The PDK used here is IHP SG13G2 with a modified .lib file: the timing, capacitance and power values were changed, while the .lef, .gds and wire RC files are unchanged. All results below are for the modified .lib, and differ from what the original PDK gives.

[src/rtl/dsp_issue_ctrl.sv]
// Command FIFO plus issue sequencer for a multi-latency DSP multiply stage.
// Mode changes drain the pipeline for three cycles before the new mode is issued.
module dsp_issue_ctrl #(
    parameter int N     = 9,
    parameter int M     = 9,
    parameter int DEPTH = 4
) (
    input  logic             clk,
    input  logic             rst,
    input  logic             in_valid,
    output logic             in_ready,
    input  logic [1:0]       in_mode,
    input  logic             in_mac,
    input  logic [1:0]       in_shift,
    input  logic [N-1:0]     in_aa,
    input  logic [M-1:0]     in_bb,
    input  logic [N+M-1:0]   in_cc,
    output logic             start,
    output logic [1:0]       mode,
    output logic             mac,
    output logic [1:0]       barrel_shifter,
    output logic [N-1:0]     aa,
    output logic [M-1:0]     bb,
    output logic [N+M-1:0]   cc,
    output logic             done,
    output logic             err,
    output logic             busy
);

    localparam int AW = $clog2(DEPTH);
    localparam logic [AW:0] FULL_CNT = (AW+1)'(DEPTH);

    typedef struct packed {
        logic [1:0]     mode;
        logic           mac;
        logic [1:0]     shift;
        logic [N-1:0]   aa;
        logic [M-1:0]   bb;
        logic [N+M-1:0] cc;
    } cmd_t;

    typedef enum logic [1:0] {IDLE, DRAIN, ISSUE, HOLD} state_t;

    cmd_t           fifo_mem [DEPTH];
    cmd_t           in_cmd;
    cmd_t           head;
    logic [AW-1:0]  wr_ptr_reg, rd_ptr_reg;
    logic [AW:0]    count_reg;
    logic           push, pop, load, free, err_next;

    state_t         state_reg, state_next;
    logic [1:0]     drain_cnt_reg, drain_cnt_next;
    logic [3:1]     start_dly_reg;

    logic           start_reg, mac_reg, err_reg;
    logic [1:0]     mode_reg, shift_reg;
    logic [N-1:0]   aa_reg;
    logic [M-1:0]   bb_reg;
    logic [N+M-1:0] cc_reg;

    assign in_cmd   = {in_mode, in_mac, in_shift, in_aa, in_bb, in_cc};
    assign head     = fifo_mem[rd_ptr_reg];
    assign in_ready = (count_reg != FULL_CNT);
    assign push     = in_valid & in_ready;

    always_ff @(posedge clk) begin
        if (push)
            fifo_mem[wr_ptr_reg] <= in_cmd;
    end

    always_ff @(posedge clk) begin
        if (rst) begin
            wr_ptr_reg <= '0;
            rd_ptr_reg <= '0;
            count_reg  <= '0;
        end else begin
            if (push)
                wr_ptr_reg <= wr_ptr_reg + AW'(1);
            if (pop)
                rd_ptr_reg <= rd_ptr_reg + AW'(1);
            case ({push, pop})
                2'b10:   count_reg <= count_reg + (AW+1)'(1);
                2'b01:   count_reg <= count_reg - (AW+1)'(1);
                default: count_reg <= count_reg;
            endcase
        end
    end

    // mode_reg doubles as the last issued mode and is held stable until the next load
    assign done = ((mode_reg == 2'b00) & start_reg)
                | ((mode_reg == 2'b01) & start_dly_reg[1])
                | ((mode_reg == 2'b10) & start_dly_reg[3]);

    // The done cycle behaves like IDLE so mode-00 commands can issue every cycle
    assign free = (state_reg == IDLE) | (((state_reg == ISSUE) | (state_reg == HOLD)) & done);

    always_comb begin
        state_next     = state_reg;
        drain_cnt_next = drain_cnt_reg;
        pop            = 1'b0;
        load           = 1'b0;
        err_next       = 1'b0;
        case (state_reg)
            DRAIN: begin
                drain_cnt_next = drain_cnt_reg + 2'd1;
                if (drain_cnt_reg == 2'd2) begin
                    pop        = 1'b1;
                    load       = 1'b1;
                    state_next = ISSUE;
                end
            end
            ISSUE, HOLD: begin
                if (!done)
                    state_next = HOLD;
            end
            default: ;
        endcase
        if (free) begin
            state_next = IDLE;
            if (count_reg != '0) begin
                if (head.mode == 2'b11) begin
                    pop      = 1'b1;
                    err_next = 1'b1;
                end else if (head.mode != mode_reg) begin
                    state_next     = DRAIN;
                    drain_cnt_next = 2'd0;
                end else begin
                    pop        = 1'b1;
                    load       = 1'b1;
                    state_next = ISSUE;
                end
            end
        end
    end

    always_ff @(posedge clk) begin
        if (rst) begin
            state_reg     <= IDLE;
            drain_cnt_reg <= 2'd0;
            start_dly_reg <= '0;
            start_reg     <= 1'b0;
            err_reg       <= 1'b0;
            mode_reg      <= 2'b00;
            mac_reg       <= 1'b0;
            shift_reg     <= 2'b00;
            aa_reg        <= '0;
            bb_reg        <= '0;
            cc_reg        <= '0;
        end else begin
            state_reg     <= state_next;
            drain_cnt_reg <= drain_cnt_next;
            start_dly_reg <= {start_dly_reg[2:1], start_reg};
            start_reg     <= load;
            err_reg       <= err_next;
            if (load) begin
                mode_reg  <= head.mode;
                mac_reg   <= head.mac;
                shift_reg <= head.shift;
                aa_reg    <= head.aa;
                bb_reg    <= head.bb;
                cc_reg    <= head.cc;
            end
        end
    end

    assign start          = start_reg;
    assign err            = err_reg;
    assign mode           = mode_reg;
    assign mac            = mac_reg;
    assign barrel_shifter = shift_reg;
    assign aa             = aa_reg;
    assign bb             = bb_reg;
    assign cc             = cc_reg;
    assign busy           = (count_reg != '0) | (state_reg != IDLE);

endmodule

[config.mk]
export PLATFORM = ihp-sg13g2
export DESIGN_NAME = dsp_issue_ctrl
export DESIGN_NICKNAME = d
export VERILOG_FILES = /design/src/rtl/dsp_issue_ctrl.sv
export SDC_FILE = /design/constraint.sdc
export NUM_CORES = 1
export LEC_CHECK = 0
export BUFFER_PORTS_ARGS = -buffer_cell sg13g2_buf_2
export CORE_MARGIN = 25
export CORE_UTILIZATION = 58
export CTS_CLUSTER_SIZE = 5
export DETAILED_ROUTE_END_ITERATION = 16
export GPL_TIMING_DRIVEN = 0
export LIB_FILES = /design/modified/sg13g2_stdcell_typ_1p20V_25C.lib
export PLACE_DENSITY = 0.8
export SLEW_MARGIN = 20
export SYNTH_ARGS = -nofsm -noshare
export SYNTH_HDL_FRONTEND = slang
export SYNTH_SLANG_ARGS = --single-unit
[constraint.sdc]
create_clock -name clk -period 2.1 [get_ports clk]
set_clock_uncertainty 0.1 [all_clocks]
set_input_delay 0.105 -clock clk [delete_from_list [all_inputs] [get_ports clk]]
set_output_delay 0.105 -clock clk [all_outputs]
set_load 0.1 [all_outputs]
[ihp-sg13g2_excerpts/config.mk]
# From ihp-sg13g2/config.mk (excerpt)
# The design's config.mk overrides what is set with ?=.
export DONT_USE_CELLS += \
sg13g2_lgcp_1 \
sg13g2_sighold \
sg13g2_slgcp_1 \
sg13g2_dfrbp_2
export IO_PLACER_V ?= Metal2
export IO_PLACER_H ?= Metal3
export MIN_ROUTING_LAYER    ?= Metal2
export MAX_ROUTING_LAYER    ?= Metal5
[ihp-sg13g2_excerpts/tech.lef]
# From ihp-sg13g2/lef/sg13g2_tech.lef (excerpt)
LAYER Metal2
  TYPE ROUTING ;
  DIRECTION VERTICAL ;
  PITCH 0.48 ;
  WIDTH 0.20 ;
END Metal2
LAYER Metal3
  TYPE ROUTING ;
  DIRECTION HORIZONTAL ;
  PITCH 0.42 ;
  WIDTH 0.20 ;
END Metal3
LAYER Metal4
  TYPE ROUTING ;
  DIRECTION VERTICAL ;
  PITCH 0.48 ;
  WIDTH 0.20 ;
END Metal4
LAYER Metal5
  TYPE ROUTING ;
  DIRECTION HORIZONTAL ;
  PITCH 0.42 ;
  WIDTH 0.20 ;
END Metal5
# From ihp-sg13g2/lef/sg13g2_stdcell.lef (excerpt)
SITE CoreSite
  CLASS CORE ;
  SIZE 0.48 BY 3.78 ;
END CoreSite
[ihp-sg13g2_excerpts/setRC.tcl]
# From ihp-sg13g2/setRC.tcl (excerpt)
# kohm/um and pF/um, for estimates until the routed wires are extracted.
set_layer_rc -layer Metal2 -resistance 2.53519E-03 -capacitance 1.69121E-04
set_layer_rc -layer Metal3 -resistance 1.54329E-03 -capacitance 1.82832E-04
set_layer_rc -layer Metal4 -resistance 6.31424E-04 -capacitance 1.66454E-04
set_layer_rc -layer Metal5 -resistance 6.84051E-04 -capacitance 8.57431E-05
set_wire_rc -signal -resistance 2.07259E-03 -capacitance 1.73072E-04
set_wire_rc -clock -resistance 2.48603E-03 -capacitance 1.44812E-04
[ihp-sg13g2_excerpts/modified/cells.lib]
/* modified .lib: these are not the original PDK's values */
/* Excerpt of the modified library that the flow read. It holds, for a selection of cell families,
   the type with the most instances after synthesis of run 1. It also covers part of the worst setup
   path after layout of run 1. Some of that path's arcs have their delay table, with only the index
   points near the path's slews and loads. Where several tables fit an arc's edges, the slowest sets
   its delay; tables that set no delay on this path are left out. The other tables are samples, cut
   to their first index points. Everything else is left out. */
/* /design/modified/sg13g2_stdcell_typ_1p20V_25C.lib (modified) */
library (sg13g2_stdcell_typ_1p20V_25C) {
  delay_model : table_lookup;
  capacitive_load_unit (1,pf);
  leakage_power_unit : "1pW";
  time_unit : "1ns";
  voltage_unit : "1V";
  input_threshold_pct_fall : 50;
  input_threshold_pct_rise : 50;
  nom_voltage : 1.2;
  output_threshold_pct_fall : 50;
  output_threshold_pct_rise : 50;
  slew_lower_threshold_pct_fall : 20;
  slew_lower_threshold_pct_rise : 20;
  slew_upper_threshold_pct_fall : 80;
  slew_upper_threshold_pct_rise : 80;
  power_lut_template (POWER_7x7ds1) {
    variable_1 : input_transition_time;
    variable_2 : total_output_net_capacitance;
  }
  lu_table_template (TIMING_DELAY_7x7ds1) {
    variable_1 : input_net_transition;
    variable_2 : total_output_net_capacitance;
  }
  power_lut_template (passive_POWER_7x1ds1) {
    variable_1 : input_transition_time;
  }
  cell (sg13g2_a21oi_1) {
    area : 9.072;
    cell_leakage_power : 70.9757;
    pin (Y) {
      direction : "output";
      function : "!((A1*A2)+B1)";
      timing () {
        related_pin : "A1";
        timing_sense : negative_unate;
        timing_type : combinational;
        cell_rise (TIMING_DELAY_7x7ds1) {
          index_1 ("0.0186, 0.0966");
          index_2 ("0.001, 0.0234, 0.039");
          values ( \
            "0.0623906, 0.237675, 0.357419", \
            "0.0966216, 0.280845, 0.401153" \
          );
        }
      }
    }
    pin (A1) {
      direction : "input";
      capacitance : 0.00250155;
    }
    pin (A2) {
      direction : "input";
      capacitance : 0.00253108;
    }
    pin (B1) {
      direction : "input";
      capacitance : 0.00238898;
    }
  }
  cell (sg13g2_and2_1) {
    area : 9.072;
    cell_leakage_power : 60.5484;
    pin (X) {
      direction : "output";
      function : "(A*B)";
      timing () {
        related_pin : "B";
        timing_sense : positive_unate;
        timing_type : combinational;
        cell_rise (TIMING_DELAY_7x7ds1) {
          index_1 ("0.0966, 0.174");
          index_2 ("0.001, 0.0234");
          values ( \
            "0.113996, 0.191984", \
            "0.137603, 0.216933" \
          );
        }
      }
    }
    pin (A) {
      direction : "input";
      capacitance : 0.00300022;
    }
    pin (B) {
      direction : "input";
      capacitance : 0.00299262;
    }
  }
  cell (sg13g2_buf_1) {
    area : 7.2576;
    cell_leakage_power : 56.2617;
    pin (X) {
      direction : "output";
      function : "A";
    }
    pin (A) {
      direction : "input";
      capacitance : 0.00255763;
    }
  }
  cell (sg13g2_buf_2) {
    area : 9.072;
    pin (X) {
      direction : "output";
      function : "A";
      timing () {
        related_pin : "A";
        timing_sense : positive_unate;
        timing_type : combinational;
        cell_rise (TIMING_DELAY_7x7ds1) {
          index_1 ("0.0186, 0.0966");
          index_2 ("0.001, 0.0468, 0.078");
          values ( \
            "0.0403692, 0.0908654, 0.122376", \
            "0.067326, 0.118601, 0.150077" \
          );
        }
      }
    }
    pin (A) {
      direction : "input";
      capacitance : 0.00295976;
    }
  }
  cell (sg13g2_dfrbpq_1) {
    area : 48.9888;
    cell_leakage_power : 219.522;
    pin (Q) {
      direction : "output";
      function : "IQ";
      timing () {
        related_pin : "CLK";
        timing_sense : non_unate;
        timing_type : rising_edge;
        cell_rise (TIMING_DELAY_7x7ds1) {
          index_1 ("0.0186, 0.0966");
          index_2 ("0.001, 0.0234, 0.039");
          values ( \
            "0.175069, 0.248143, 0.296657", \
            "0.217149, 0.290866, 0.33951" \
          );
        }
      }
    }
    pin (CLK) {
      direction : "input";
      capacitance : 0.00227114;
      internal_power () {
        rise_power (passive_POWER_7x1ds1) {
          index_1 ("0.0186, 0.0966, 0.174");
          values ( \
            "0.0169016, 0.0163106, 0.016351" \
          );
        }
      }
    }
    pin (D) {
      direction : "input";
      capacitance : 0.00116409;
    }
    pin (RESET_B) {
      direction : "input";
      capacitance : 0.00417106;
    }
    ff (IQ,IQN) {
      clear : "RESET_B'";
      clocked_on : "CLK";
      next_state : "D";
    }
  }
  cell (sg13g2_inv_1) {
    area : 5.4432;
    cell_leakage_power : 36.5419;
    pin (Y) {
      direction : "output";
      function : "!(A)";
      timing () {
        related_pin : "A";
        timing_sense : negative_unate;
        timing_type : combinational;
        cell_fall (TIMING_DELAY_7x7ds1) {
          index_1 ("0.0186, 0.0966");
          index_2 ("0.001, 0.0234");
          values ( \
            "0.0194861, 0.0707052", \
            "0.0388905, 0.115493" \
          );
        }
      }
    }
    pin (A) {
      direction : "input";
      capacitance : 0.00260938;
    }
  }
  cell (sg13g2_mux2_1) {
    area : 18.144;
    cell_leakage_power : 105.926;
    pin (X) {
      direction : "output";
      function : "(!S*A0)+(S*A1)";
      timing () {
        related_pin : "S";
        timing_sense : negative_unate;
        timing_type : combinational;
        when : "(A0 * !A1)";
        cell_fall (TIMING_DELAY_7x7ds1) {
          index_1 ("0.0966, 0.174, 0.3294");
          index_2 ("0.001, 0.0234");
          values ( \
            "0.202951, 0.280836", \
            "0.228054, 0.305801", \
            "0.264063, 0.34192" \
          );
        }
      }
      internal_power () {
        related_pin : "S";
        rise_power (POWER_7x7ds1) {
          index_1 ("0.0186, 0.0966, 0.174");
          index_2 ("0.001, 0.0234, 0.039");
          values ( \
            "0.0132521, 0.0138078, 0.0138479", \
            "0.0131187, 0.0136462, 0.0137315", \
            "0.0130732, 0.0134973, 0.0135872" \
          );
        }
      }
    }
    pin (A0) {
      direction : "input";
      capacitance : 0.00236347;
    }
    pin (A1) {
      direction : "input";
      capacitance : 0.00245192;
    }
    pin (S) {
      direction : "input";
      capacitance : 0.00429276;
    }
  }
  cell (sg13g2_nand2_1) {
    area : 7.2576;
    cell_leakage_power : 69.8712;
    pin (Y) {
      direction : "output";
      function : "!(A*B)";
      timing () {
        related_pin : "A";
        timing_sense : negative_unate;
        timing_type : combinational;
        cell_rise (TIMING_DELAY_7x7ds1) {
          index_1 ("0.0186, 0.0966");
          index_2 ("0.001, 0.0234, 0.039");
          values ( \
            "0.0313508, 0.119867, 0.179532", \
            "0.0603137, 0.178728, 0.240522" \
          );
        }
      }
      internal_power () {
        related_pin : "B";
        rise_power (POWER_7x7ds1) {
          index_1 ("0.0186, 0.0966, 0.174");
          index_2 ("0.001, 0.0234, 0.039");
          values ( \
            "0.0030115, 0.00323927, 0.00320117", \
            "0.00277598, 0.00302911, 0.00303713", \
            "0.00295559, 0.00293391, 0.0029912" \
          );
        }
      }
    }
    pin (A) {
      direction : "input";
      capacitance : 0.00268391;
    }
    pin (B) {
      direction : "input";
      capacitance : 0.00276965;
    }
  }
  cell (sg13g2_nor2_1) {
    area : 7.2576;
    cell_leakage_power : 74.6312;
    pin (Y) {
      direction : "output";
      function : "!(A+B)";
    }
    pin (A) {
      direction : "input";
      capacitance : 0.00291905;
    }
    pin (B) {
      direction : "input";
      capacitance : 0.0028023;
    }
  }
  cell (sg13g2_nor3_1) {
    area : 9.072;
    pin (Y) {
      direction : "output";
      function : "!(A+B+C)";
      timing () {
        related_pin : "C";
        timing_sense : negative_unate;
        timing_type : combinational;
        cell_rise (TIMING_DELAY_7x7ds1) {
          index_1 ("0.0186, 0.0966, 0.174");
          index_2 ("0.001, 0.0234, 0.039");
          values ( \
            "0.0725604, 0.337792, 0.518122", \
            "0.105505, 0.376622, 0.55766", \
            "0.127245, 0.416654, 0.597279" \
          );
        }
      }
    }
    pin (A) {
      direction : "input";
      capacitance : 0.00289054;
    }
    pin (B) {
      direction : "input";
      capacitance : 0.00290137;
    }
    pin (C) {
      direction : "input";
      capacitance : 0.00278281;
    }
  }
  cell (sg13g2_o21ai_1) {
    area : 9.072;
    cell_leakage_power : 86.1152;
    pin (Y) {
      direction : "output";
      function : "!((A1+A2)*B1)";
      timing () {
        related_pin : "A1";
        timing_sense : negative_unate;
        timing_type : combinational;
        cell_rise (TIMING_DELAY_7x7ds1) {
          index_1 ("0.0186, 0.0966");
          index_2 ("0.001, 0.0234, 0.039");
          values ( \
            "0.0574837, 0.192319, 0.284646", \
            "0.0819995, 0.220188, 0.312758" \
          );
        }
      }
    }
    pin (A1) {
      direction : "input";
      capacitance : 0.00418072;
    }
    pin (A2) {
      direction : "input";
      capacitance : 0.00414234;
    }
    pin (B1) {
      direction : "input";
      capacitance : 0.00397994;
    }
  }
  cell (sg13g2_or2_1) {
    area : 9.072;
    cell_leakage_power : 55.1496;
    pin (X) {
      direction : "output";
      function : "(A+B)";
      timing () {
        related_pin : "B";
        timing_sense : positive_unate;
        timing_type : combinational;
        cell_rise (TIMING_DELAY_7x7ds1) {
          index_1 ("0.0186, 0.0966");
          index_2 ("0.001, 0.0234");
          values ( \
            "0.0688917, 0.155517", \
            "0.114001, 0.201547" \
          );
        }
      }
    }
    pin (A) {
      direction : "input";
      capacitance : 0.00239469;
    }
    pin (B) {
      direction : "input";
      capacitance : 0.00222821;
    }
  }
  cell (sg13g2_tiehi) {
    area : 7.2576;
    cell_leakage_power : 49.9368;
    pin (L_HI) {
      direction : "output";
      function : "1";
    }
  }
  cell (sg13g2_xnor2_1) {
    area : 14.5152;
    cell_leakage_power : 134.389;
    pin (Y) {
      direction : "output";
      function : "!(A^B)";
      timing () {
        related_pin : "A";
        timing_sense : non_unate;
        timing_type : combinational;
        cell_rise (TIMING_DELAY_7x7ds1) {
          index_1 ("0.0186, 0.0966, 0.174");
          index_2 ("0.001, 0.0234");
          values ( \
            "0.0495005, 0.169638", \
            "0.0745634, 0.198911", \
            "0.090133, 0.224194" \
          );
        }
      }
    }
    pin (A) {
      direction : "input";
      capacitance : 0.00550935;
    }
    pin (B) {
      direction : "input";
      capacitance : 0.00498654;
    }
  }
}
The following results are with the modified .lib, not the original.
; ---- Cells and area after synthesis of run 1, for the excerpt's cell types
[synth_cells_by_type]
columns = lib_cell, count, area_um2
row1 = dfrbpq_1, 223, 10924.5
row2 = mux2_1, 167, 3030.0
row3 = nand2_1, 87, 631.4
row4 = a21oi_1, 49, 444.5
row5 = buf_1, 42, 304.8
row6 = inv_1, 10, 54.4
row7 = nor2_1, 8, 58.1
row8 = and2_1, 6, 54.4
row9 = xnor2_1, 5, 72.6
row10 = or2_1, 5, 45.4
row11 = buf_2, 4, 36.3
row12 = o21ai_1, 4, 36.3
row13 = nor3_1, 2, 18.1
row14 = tiehi, 1, 7.3
row15 = other types (14), 80, 2039.3
row16 = all cells, 693, 17757.5

; ---- Slew, load and delay along the final worst setup path of run 1
; Extracted parasitics: loads include the wires, and delays are computed at the effective capacitance, not at the whole load.
[layout_launch]
path_kind = register -> register
launch_clk_at_ns = 0.2182
[layout_arcs]
columns = lib_cell, arc, edges, wire_delay_in_ns, in_slew_ns, fanout, output_load_pF, cell_delay_ns
row1 = dfrbpq_1, CLK -> Q, rise -> rise, 0.0000, 0.0155, 5, 0.0225, 0.2433
row2 = or2_1, A -> X, rise -> rise, 0.0002, 0.1098, 1, 0.0028, 0.1359
row3 = buf_1, A -> X, rise -> rise, 0.0000, 0.0332, 4, 0.0154, 0.0706
row4 = or2_1, B -> X, rise -> rise, 0.0001, 0.0508, 2, 0.0200, 0.1610
row5 = and2_1, B -> X, rise -> rise, 0.0002, 0.1173, 1, 0.0037, 0.1296
row6 = buf_2, A -> X, rise -> rise, 0.0000, 0.0342, 7, 0.0306, 0.0783
row7 = inv_1, A -> Y, rise -> fall, 0.0003, 0.0516, 1, 0.0068, 0.0437
row8 = nor3_1, C -> Y, fall -> rise, 0.0001, 0.0316, 1, 0.0087, 0.1695
row9 = buf_1, A -> X, rise -> rise, 0.0001, 0.1920, 5, 0.0417, 0.1621
row10 = buf_1, A -> X, rise -> rise, 0.0006, 0.1262, 3, 0.0198, 0.1055
row11 = buf_1, A -> X, rise -> rise, 0.0000, 0.0642, 8, 0.0658, 0.1817
row12 = mux2_1, S -> X, rise -> fall, 0.0009, 0.1957, 1, 0.0056, 0.2490
[layout_capture]
arrival_ns = 1.9512
required_time_ns = 2.0770
slack_ns = 0.1258

The following results are with the modified .lib, not the original.
==> results of run 1 <==
[layout make-up]
| class | instances | share of cell area |
|---|---|---|
| Sequential cell | 223 | 0.464 |
| Multi-Input combinational cell | 406 | 0.268 |
| Tie cell | 223 | 0.0687 |
| Clock inverter | 1 | 0.000308 |
| Buffer | 53 | 0.0192 |
| Inverter | 10 | 0.00231 |
| Clock buffer | 57 | 0.101 |
| Timing Repair Buffer | 171 | 0.0756 |
[cell usage in the layout, fill, tap and decap left out, types with 41 or more instances in the layout]
master | Yosys | layout
tiehi | 1 | 223
dlygate4sd3_1 | 0 | 41
buf_16 | 0 | 48
mux2_1 | 167 | 167
dfrbpq_1 | 223 | 222
buf_1 | 42 | 79
a21oi_1 | 49 | 49
mux4_1 | 41 | 41
nand2_1 | 87 | 86
buf_2 | 4 | 97
[Yosys cell counts, types with 6 or more instances]
cell type	number	share of area
nor2b_1	6	0.0031
a21oi_1	49	0.025
and2_1	6	0.0031
inv_1	10	0.0031
buf_1	42	0.017
mux4_1	41	0.088
dfrbpq_1	223	0.62
mux2_1	167	0.17
nand2_1	87	0.036
nand3_1	6	0.0031
buf_4	6	0.0049
nor2_1	8	0.0033
[power by group]
part	total (uW)	switching [uW]	internal, uW
Clock	5410	1460	3950
Sequential	13000	546	12400
Combinational	5120	2180	2940
Total	23500	4180	19300
[worst paths after layout]
check	start	end	slack (ps)	cells past startpoint
setup reg to reg	count_reg[0]$_SDFFE_PP0P_	fifo_mem[0][22]$_DFFE_PP_	130	11
hold reg to reg	start_dly_reg[2]$_SDFF_PP0_	start_dly_reg[3]$_SDFF_PP0_	200	1
hold / removal	rst	err$_SDFF_PP0_	30	3
setup / recovery	count_reg[0]$_SDFFE_PP0P_	fifo_mem[0][22]$_DFFE_PP_	130	11
[logic make-up after synthesis]
family / Yosys count / synth area share
other cells: 1 / 0.000409
xor+xnor: 7 / 0.00572
simple gates: 129 / 0.0580
buf+inv: 63 / 0.0285
mux: 208 / 0.259
compound gates: 62 / 0.0335
flops: 223 / 0.615
[what timing repair did]
item,CTS,global route
hold buffers,41,0
resized for setup,0,6
setup buffers,0,2
setup endpoints to repair,0,22
endpoints found under the hold margin,144,0
[routing by layer]
| metal | up-vias | share of wire |
|---|---|---|
| Metal5 | - | 0.00028 |
| Metal2 | 2831 | 0.56 |
| Metal3 | 51 | 0.43 |
| Metal1 | 3361 | - |
| Metal4 | 2 | 0.012 |
[critical path, cell delays in order (launching register included)]
cell	delay (ps)
dfrbpq_1	240
or2_1	140
buf_1	70
or2_1	160
and2_1	130
buf_2	80
inv_1	40
nor3_1	170
buf_1	160
buf_1	110
buf_1	180
mux2_1	250
[per-stage QoR]
stage / std cells / hold WS, ps / setup WS, ps
2_1_floorplan: 915 / 145 / 59.5
6_report: 1144 / 29.5 / 126
5_1_grt: 1144 / 18.8 / 7.27
3_3_place_gp: 1004 / 197 / 253
4_1_cts: 1142 / 12.8 / 80.7
3_5_place_dp: 1043 / 198 / 123
==> results_dict.tcl, run 1 <==
set metrics [dict create \
    nWellTaps 0 \
    die_area_um2 50600 \
    grt_max_degree 9 \
    ctsHtreeMaxLevel 3 \
    wl_per_cell_um 28.5 \
    avgSynthCellArea_um2 25.6 \
    place_congestion 0.516 \
    diodes 0 \
    cap_viol_max_count 0 \
    fill_cells 1012 \
    chipWidth_um 225 \
    tns_ps 0 \
    use_metal3 0.136 \
    fp.coreArea_um2 29600 \
    wl_metal3_um 14100 \
    rows 45 \
    avgViaCountPerCell 5.46 \
    drive_gt1_frac 0.145 \
    numCtsBuffers 54 \
    syn_inst 693 \
    placed_area_um2 20500 \
    setup.worst_path.start_class "flip-flop" \
    netlist-cell-type-count 28 \
    finalSetupViolations 0 \
    cts-root-buf "buf_8" \
    synth_flop_cell "dfrbpq_1" \
    drv_fanout 0 \
    antenna_found_initial 0 \
    insertion_delay_ps 220 \
    wl_um 32600 \
    ant_nets 0 \
    grt_pass1_wl_um 50500 \
    clock.fmax_mhz 507 \
    drt-metal2-wl_um 18100 \
    io_buffers 89 \
    tightest_slew_ps 291 \
    die-height_um 225 \
    finalNetCount 1186 \
    synthesis.area_um2 17800 \
    yosysSeqAreaShare 0.615 \
    vias 6245 \
    cts.sinks 223 \
    worstPathArrival_ps 1950 \
    fin_crit_ps 1970 \
    hold_path_class "input port to flip-flop" \
    status "finished, final reports clean" \
    pin_count 90 \
    busiest_layer "Metal2" \
    finalPower_uw 23500 \
    grt_pass1_vias 7002 \
    grt_usage 0.0857 \
    vdd_ir_drop_max_v 0.00899 \
    multi_input_area_um2 6320 \
    cts_buffer_depth 3 \
    register_area_um2 10900 \
    dr.pass1.iters 4 \
    rsz0062_at_grt "false" \
    synth_seq_cells 223 \
    syn2layout_area_growth_pct 32.6 \
    drv_slew 0 \
    cts_tree "built" \
    largest_reg_flops 164 \
    yosysWarnings 1 \
    route.metal4.wl_um 378 \
    end_kind "flip-flop" \
    report.final.hold_viol_count 0 \
    power.density_nw_per_um2 997 \
    cellLeakagePower_uw 0.396 \
    drc_errors 0 \
    path_class "flip-flop to flip-flop" \
    place_hpwl_um 23700 \
    grt_util_metal2 0.215 \
    fin_crit_sh 0.940 \
    start_util 0.599 \
    cts.clk_slew.worst_paths_ps 20 \
    finalInstanceArea_um2 23600 \
    utilization 0.795 \
    crit_fanout 8 \
    critPathRequiredTime_ps 2080 \
    drt_iter0_drc 260 \
    gr-total-overflow 0 \
    metal4_usage 0 \
    worst_slew_margin_rel 0.884 \
]
Power figures use the tool's default switching activity.
==> run 2, diff against run 1 <==
--- a/config.mk
+++ b/config.mk
@@ -5,14 +5,15 @@
 export SDC_FILE = /design/constraint.sdc
 export NUM_CORES = 1
 export LEC_CHECK = 0
+export ABC_AREA = 1
 export BUFFER_PORTS_ARGS = -buffer_cell sg13g2_buf_2
 export CORE_MARGIN = 25
-export CORE_UTILIZATION = 58
+export CORE_UTILIZATION = 59
 export CTS_CLUSTER_SIZE = 5
 export DETAILED_ROUTE_END_ITERATION = 16
 export GPL_TIMING_DRIVEN = 0
 export LIB_FILES = /design/modified/sg13g2_stdcell_typ_1p20V_25C.lib
-export PLACE_DENSITY = 0.8
+export PLACE_DENSITY = 0.81
 export SLEW_MARGIN = 20
 export SYNTH_ARGS = -nofsm -noshare
 export SYNTH_HDL_FRONTEND = slang
The following results are with the modified .lib, not the original.
==> run 2 against run 1 <==
- flip-flop and latch count stayed put
- first-iteration DRC count is 110% higher
- routed wire length is 31% higher
- maximum frequency is 0.46% higher
- non-clock buffer count is 62 higher
==> results_dict.tcl, run 2 <==
set metrics [dict create \
    r2r_end "mode[1]$_SDFFE_PP0P_" \
    cts-root-buf "buf_8" \
    cap_viol_max_count 0 \
    critPathMaxStageDelay_ps 200 \
    antenna_found_initial 0 \
    finalSetupViolations 0 \
    drive_gt1_frac 0.137 \
    dr.pass1.iters 5 \
    register_area_um2 10900 \
    critPathRequiredTime_ps 2080 \
    reg2reg_depth 29 \
    tns_ps 0 \
    synth_flop_cell "dfrbpq_1" \
    layoutNonFillerInstCount 1551 \
    wl_metal3_um 17500 \
    drt-metal2-wl_um 22400 \
    synthesis.area_um2 18200 \
    dp_cells 1436 \
    ctsHtreeMaxLevel 3 \
    die-height_um 225 \
    route.metal4.wl_um 2560 \
    worst_slew_margin_rel 0.910 \
    placed_area_um2 21300 \
    layout_common_cells "o21ai_1 (260), tiehi (223), dfrbpq_1 (219)" \
    fin_crit_sh 0.936 \
    cellLeakagePower_uw 0.386 \
    yosysSeqAreaShare 0.602 \
    cts_tree "built" \
    final_common_cell "o21ai_1" \
    synth_seq_cells 223 \
    avgSynthCellArea_um2 17.2 \
    vdd_ir_drop_max_v 0.0158 \
    largest_reg_flops 164 \
    critPathMostFrequentCell "buf_1" \
    yosysWarnings 1 \
    netlist-cell-type-count 29 \
    wl_per_cell_um 27.5 \
    wl_um 42600 \
    finalInstanceArea_um2 24300 \
    place_congestion 0.499 \
    rows 46 \
    grt_max_degree 9 \
    report.final.hold_viol_count 0 \
    ff2ff_setup_slack_ps 130 \
    chipWidth_um 225 \
    clock.fmax_mhz 509 \
    multi_input_area_um2 6070 \
    utilization 0.800 \
    yosys-top-cells-count "o21ai_1 (260), dfrbpq_1 (223), nand2_1 (173)" \
    grt_pass1_wl_um 64300 \
    hp-start "in_cc[10]" \
    setup.worst_path.start_class "flip-flop" \
    ys_top_cells_by_area "dfrbpq_1 (60%), o21ai_1 (13%), nand2_1 (6.9%)" \
    fin_crit_ps 1970 \
    end_kind "flip-flop" \
    die_area_um2 50800 \
    insertion_delay_ps 220 \
    place_hpwl_um 30600 \
    fill_cells 1194 \
    numCtsBuffers 54 \
    fp.coreArea_um2 30400 \
    vias 8958 \
    drv_slew 0 \
    grt_usage 0.109 \
    pin_count 90 \
    path_class "flip-flop to flip-flop" \
    ant_nets 0 \
    finalPower_uw 25500 \
    rsz0062_at_grt "true" \
    cts.sinks 223 \
    nWellTaps 0 \
    cts_buffer_depth 3 \
    synth_top_area_frac 0.602 \
    grt_pass1_vias 8973 \
    cts.clk_slew.worst_paths_ps 20 \
    min_to "fifo_mem[1][10]$_DFFE_PP_" \
    tightest_slew_ps 225 \
    power.density_nw_per_um2 1050 \
    diodes 0 \
    status "finished, final reports clean" \
    hold_path_class "input port to flip-flop" \
    synthMostInstantiatedCell "o21ai_1" \
    drv_fanout 0 \
    crit_fanout 8 \
    syn2layout_area_growth_pct 33.9 \
    start_util 0.598 \
    finalNetCount 1588 \
    syn_inst 1053 \
    critical_path.slowest_cell "dfrbpq_2" \
    hold_path_depth 3 \
    drt_iter0_drc 548 \
    io_buffers 89 \
    worstPathArrival_ps 1950 \
    drc_errors 0 \
    avgViaCountPerCell 5.78 \
    top_layer_used "Metal5" \
    gr-total-overflow 0 \
    synth_top_cell_by_area "dfrbpq_1" \
]
run 2: what timing repair did:
item / 4_1_cts / 5_1_grt
setup buffers: 41 / 7
gates cloned: 0 / 0
setup endpoints to repair: 41 / 42
pin swaps: 5 / 6
gates resized for setup: 6 / 16
hold buffers: 12 / 2
hold endpoints to repair: 30 / 2
run 2: stage by stage:
| stage | hold slack (ps) | setup WS, ps |
|---|---|---|
| 2_1_floorplan | 64.4 | -214 |
| 3_3_place_gp | 151 | 356 |
| 3_5_place_dp | 151 | -298 |
| 4_1_cts | 0.443 | 5.32 |
| 5_1_grt | 1.49 | -1.30 |
| 6_report | 17.8 | 135 |
run 2: cells by family after synthesis:
| logic type | synth area share |
|---|---|
| AOI/OAI and AO/OA | 0.191 |
| xor gates and xnor gates | 0.00400 |
| buffers and inverters | 0.0666 |
| DFF | 0.602 |
| muxes | 0.0390 |
| other | 0.000400 |
| and+or+nand+nor | 0.0976 |
run 2: where the power goes:
part | switching (uW) | internal (uW)
registers | 674 | 12900
clock network | 1500 | 3980
logic | 4040 | 2440
total | 6210 | 19300
run 2: cell type report:
cell class	count	area share
inverter	104	0.0241
timing repair buffer	213	0.0787
clock buffer	62	0.0998
tie	223	0.0666
buffer	73	0.0313
multi-input combinational	652	0.250
clock inverter	1	0.000299
sequential	223	0.450
run 2: routing by layer:
layer	global-route usage	up-vias
Metal4	0.00763	12
Metal5	0.000817	-
Metal2	0.281	4126
Metal3	0.161	362
Metal1	-	4458
run 2: worst max path at each step:
stage                                 from                              to  slack (ps)  cells after the start
after floorplan           start$_SDFF_PP0_       count_reg[2]$_SDFFE_PP0P_        -210                     12
after detailed placement         flip-flop  barrel_shifter[0]$_SDFFE_PP0P_        -300                     17
final                            flip-flop            mode[1]$_SDFFE_PP0P_         130                     29
after CTS                        flip-flop       state_reg[1]$_SDFFE_PP0P_           5                     27
after global routing             flip-flop            mode[1]$_SDFFE_PP0P_          -1                     29
after global placement           flip-flop              cc[9]$_SDFFE_PP0P_         360                     13
run 2: critical path: cells and delay by family (launching register included):
kind	cells	cell delay (ps)
buffers and inverters	25	1210
flip-flops	1	200
AO/OA/AOI/OAI	2	150
AND/OR/NAND/NOR	2	130
==> run 3, diff against run 2 <==
--- a/config.mk
+++ b/config.mk
@@ -8,13 +8,14 @@
 export ABC_AREA = 1
 export BUFFER_PORTS_ARGS = -buffer_cell sg13g2_buf_2
 export CORE_MARGIN = 25
-export CORE_UTILIZATION = 59
+export CORE_UTILIZATION = 50
 export CTS_CLUSTER_SIZE = 5
 export DETAILED_ROUTE_END_ITERATION = 16
 export GPL_TIMING_DRIVEN = 0
 export LIB_FILES = /design/modified/sg13g2_stdcell_typ_1p20V_25C.lib
-export PLACE_DENSITY = 0.81
+export PLACE_DENSITY = 0.7
 export SLEW_MARGIN = 20
 export SYNTH_ARGS = -nofsm -noshare
 export SYNTH_HDL_FRONTEND = slang
 export SYNTH_SLANG_ARGS = --single-unit
+export TNS_END_PERCENT = 20
The following results are with the modified .lib, not the original.
==> run 3 against run 2 <==
- cell count increased by 0.13%
- routed wire length decreased by 5.2%
- first-iteration DRC count decreased by 13%
- critical endpoint is now state_reg[1]$_SDFFE_PP0P_
==> results_dict.tcl, run 3 (synthesis results as in run 2) <==
set metrics [dict create \
    path_class "flip-flop to flip-flop" \
    io_buffers 89 \
    vdd_ir_drop_max_v 0.0156 \
    min_to "fifo_mem[2][1]$_DFFE_PP_" \
    drv_fanout 0 \
    drc_errors 0 \
    clock.fmax_mhz 489 \
    end_kind "flip-flop" \
    place_congestion 0.502 \
    worst_slew_margin_rel 0.913 \
    wl_per_cell_um 26.0 \
    dr.pass1.iters 4 \
    grt_usage 0.0912 \
    status "finished, final reports clean" \
    power.density_nw_per_um2 1030 \
    r2r_end "state_reg[1]$_SDFFE_PP0P_" \
    cts.clk_slew.worst_paths_ps 20 \
    reg2reg_depth 25 \
    finalNetCount 1587 \
    utilization 0.676 \
    ant_nets 0 \
    final_common_cell "o21ai_1" \
    power_frac_clock 0.219 \
    largest_reg_flops 164 \
    vias 8473 \
    pin_count 90 \
    layout_common_cells "o21ai_1 (260), tiehi (223), dfrbpq_1 (219)" \
    numCtsBuffers 54 \
    rows 50 \
    hp-start "in_cc[1]" \
    fin_crit_ps 2050 \
    grt_pass1_vias 8908 \
    internal_power_uw 19100 \
    finalInstanceArea_um2 24300 \
    hold_path_class "input port to flip-flop" \
    ctsHtreeMaxLevel 3 \
    start_util 0.505 \
    worstPathArrival_ps 2030 \
    insertion_delay_ps 220 \
    nWellTaps 0 \
    cap_viol_max_count 0 \
    drt_iter0_drc 475 \
    finalSetupViolations 0 \
    cts_tree "built" \
    drv_slew 0 \
    rsz0062_at_grt "true" \
    pwr-share-comb 0.241 \
    fp.coreArea_um2 35900 \
    grt_pass1_wl_um 61500 \
    die_area_um2 57900 \
    critPathRequiredTime_ps 2090 \
    crit_fanout 8 \
    avgViaCountPerCell 5.46 \
    diodes 0 \
    cts-root-buf "buf_8" \
    gr-total-overflow 0 \
    hold_path_depth 3 \
    setup.worst_path.start_class "flip-flop" \
    syn2layout_area_growth_pct 33.7 \
    placed_area_um2 21100 \
    place_hpwl_um 30100 \
    antenna_found_initial 0 \
    cts_buffer_depth 3 \
    ff2ff_setup_slack_ps 50 \
    seq_power_share 0.540 \
    fin_crit_sh 0.975 \
    chipWidth_um 241 \
    cellLeakagePower_uw 0.668 \
    grt_max_degree 9 \
    layoutNonFillerInstCount 1553 \
    switching_share 0.238 \
    cts.sinks 223 \
    tightest_slew_ps 219 \
    wl_um 40400 \
    tns_ps 0 \
    report.final.hold_viol_count 0 \
    die-height_um 241 \
    drive_gt1_frac 0.129 \
    net-switching-power_uw 5990 \
    dp_cells 1436 \
]
[run 3: layout make-up]
type / count / area, um2
fillers: 1720 / 11700
flip-flops and latches: 223 / 10900
multi-input cells: 652 / 6040
clock buffers: 65 / 2450
repair buffers: 212 / 1980
tie cells: 223 / 1620
plain buffers: 73 / 664
inverters: 104 / 584
clock inverters: 1 / 7.26
[run 3: worst max path at each step]
stage | to | slack [ps] | cells after the start
floorplan | count_reg[2]$_SDFFE_PP0P_ | -210 | 12
global placement | bb[0]$_SDFFE_PP0P_ | 350 | 14
detailed placement | cc[14]$_SDFFE_PP0P_ | -200 | 17
CTS | state_reg[1]$_SDFFE_PP0P_ | 6 | 27
global route | state_reg[1]$_SDFFE_PP0P_ | -60 | 25
finish | state_reg[1]$_SDFFE_PP0P_ | 50 | 25
[run 3: what timing repair did]
| action | CTS | global route |
|---|---|---|
| setup endpoints to repair | 34 | 40 |
| pin swaps | 5 | 7 |
| hold buffers | 25 | 0 |
| gates resized for setup | 7 | 8 |
| hold endpoints to repair | 61 | 0 |
| setup buffers | 19 | 9 |
[run 3: layer usage]
metal / share of wire / GRT usage / vias to the layer above / routed length [um]
Metal3: 0.44 / 0.149 / 161 / 17800
Metal5: 0 / 0 / - / 0
Metal1: - / - / 4456 / -
Metal2: 0.54 / 0.222 / 3856 / 21700
Metal4: 0.023 / 0.00180 / 0 / 927
[run 3: power by group through the flow]
stage                     Combinational (uW)  Clock (uW)  Sequential (uW)
final                                   6040        5500            13600
after CTS                               5930        5530            13600
after detailed placement                5720           0            13600
after global placement                  5450           0            13500
after global routing                    6540        5690            13700
after floorplan                         3020           0            14700
[run 3: metrics by stage]
step	power, uW	worst slack [ps]	hold slack (ps)
floorplan	17700	-214	64.4
global placement	19000	345	149
detailed placement	19300	-204	151
CTS	25000	5.63	0.299
global route	25900	-57.8	1.73
finish	25100	53.4	12.8
[run 3: critical path, stage by stage (launching register included)]
cell	delay (ps)
dfrbpq_2	200
buf_8	60
inv_8	20
buf_16	50
buf_16	50
nor2_2	90
nor2_2	70
nor2_2	140
xnor2_1	90
nor2_1	100
nand3_1	160
buf_1	80
buf_1	50
buf_1	40
buf_2	50
buf_1	40
buf_1	40
buf_1	40
buf_2	50
buf_1	40
buf_1	40
buf_1	40
buf_1	40
nand2b_1	60
nand3_1	110
inv_1	40
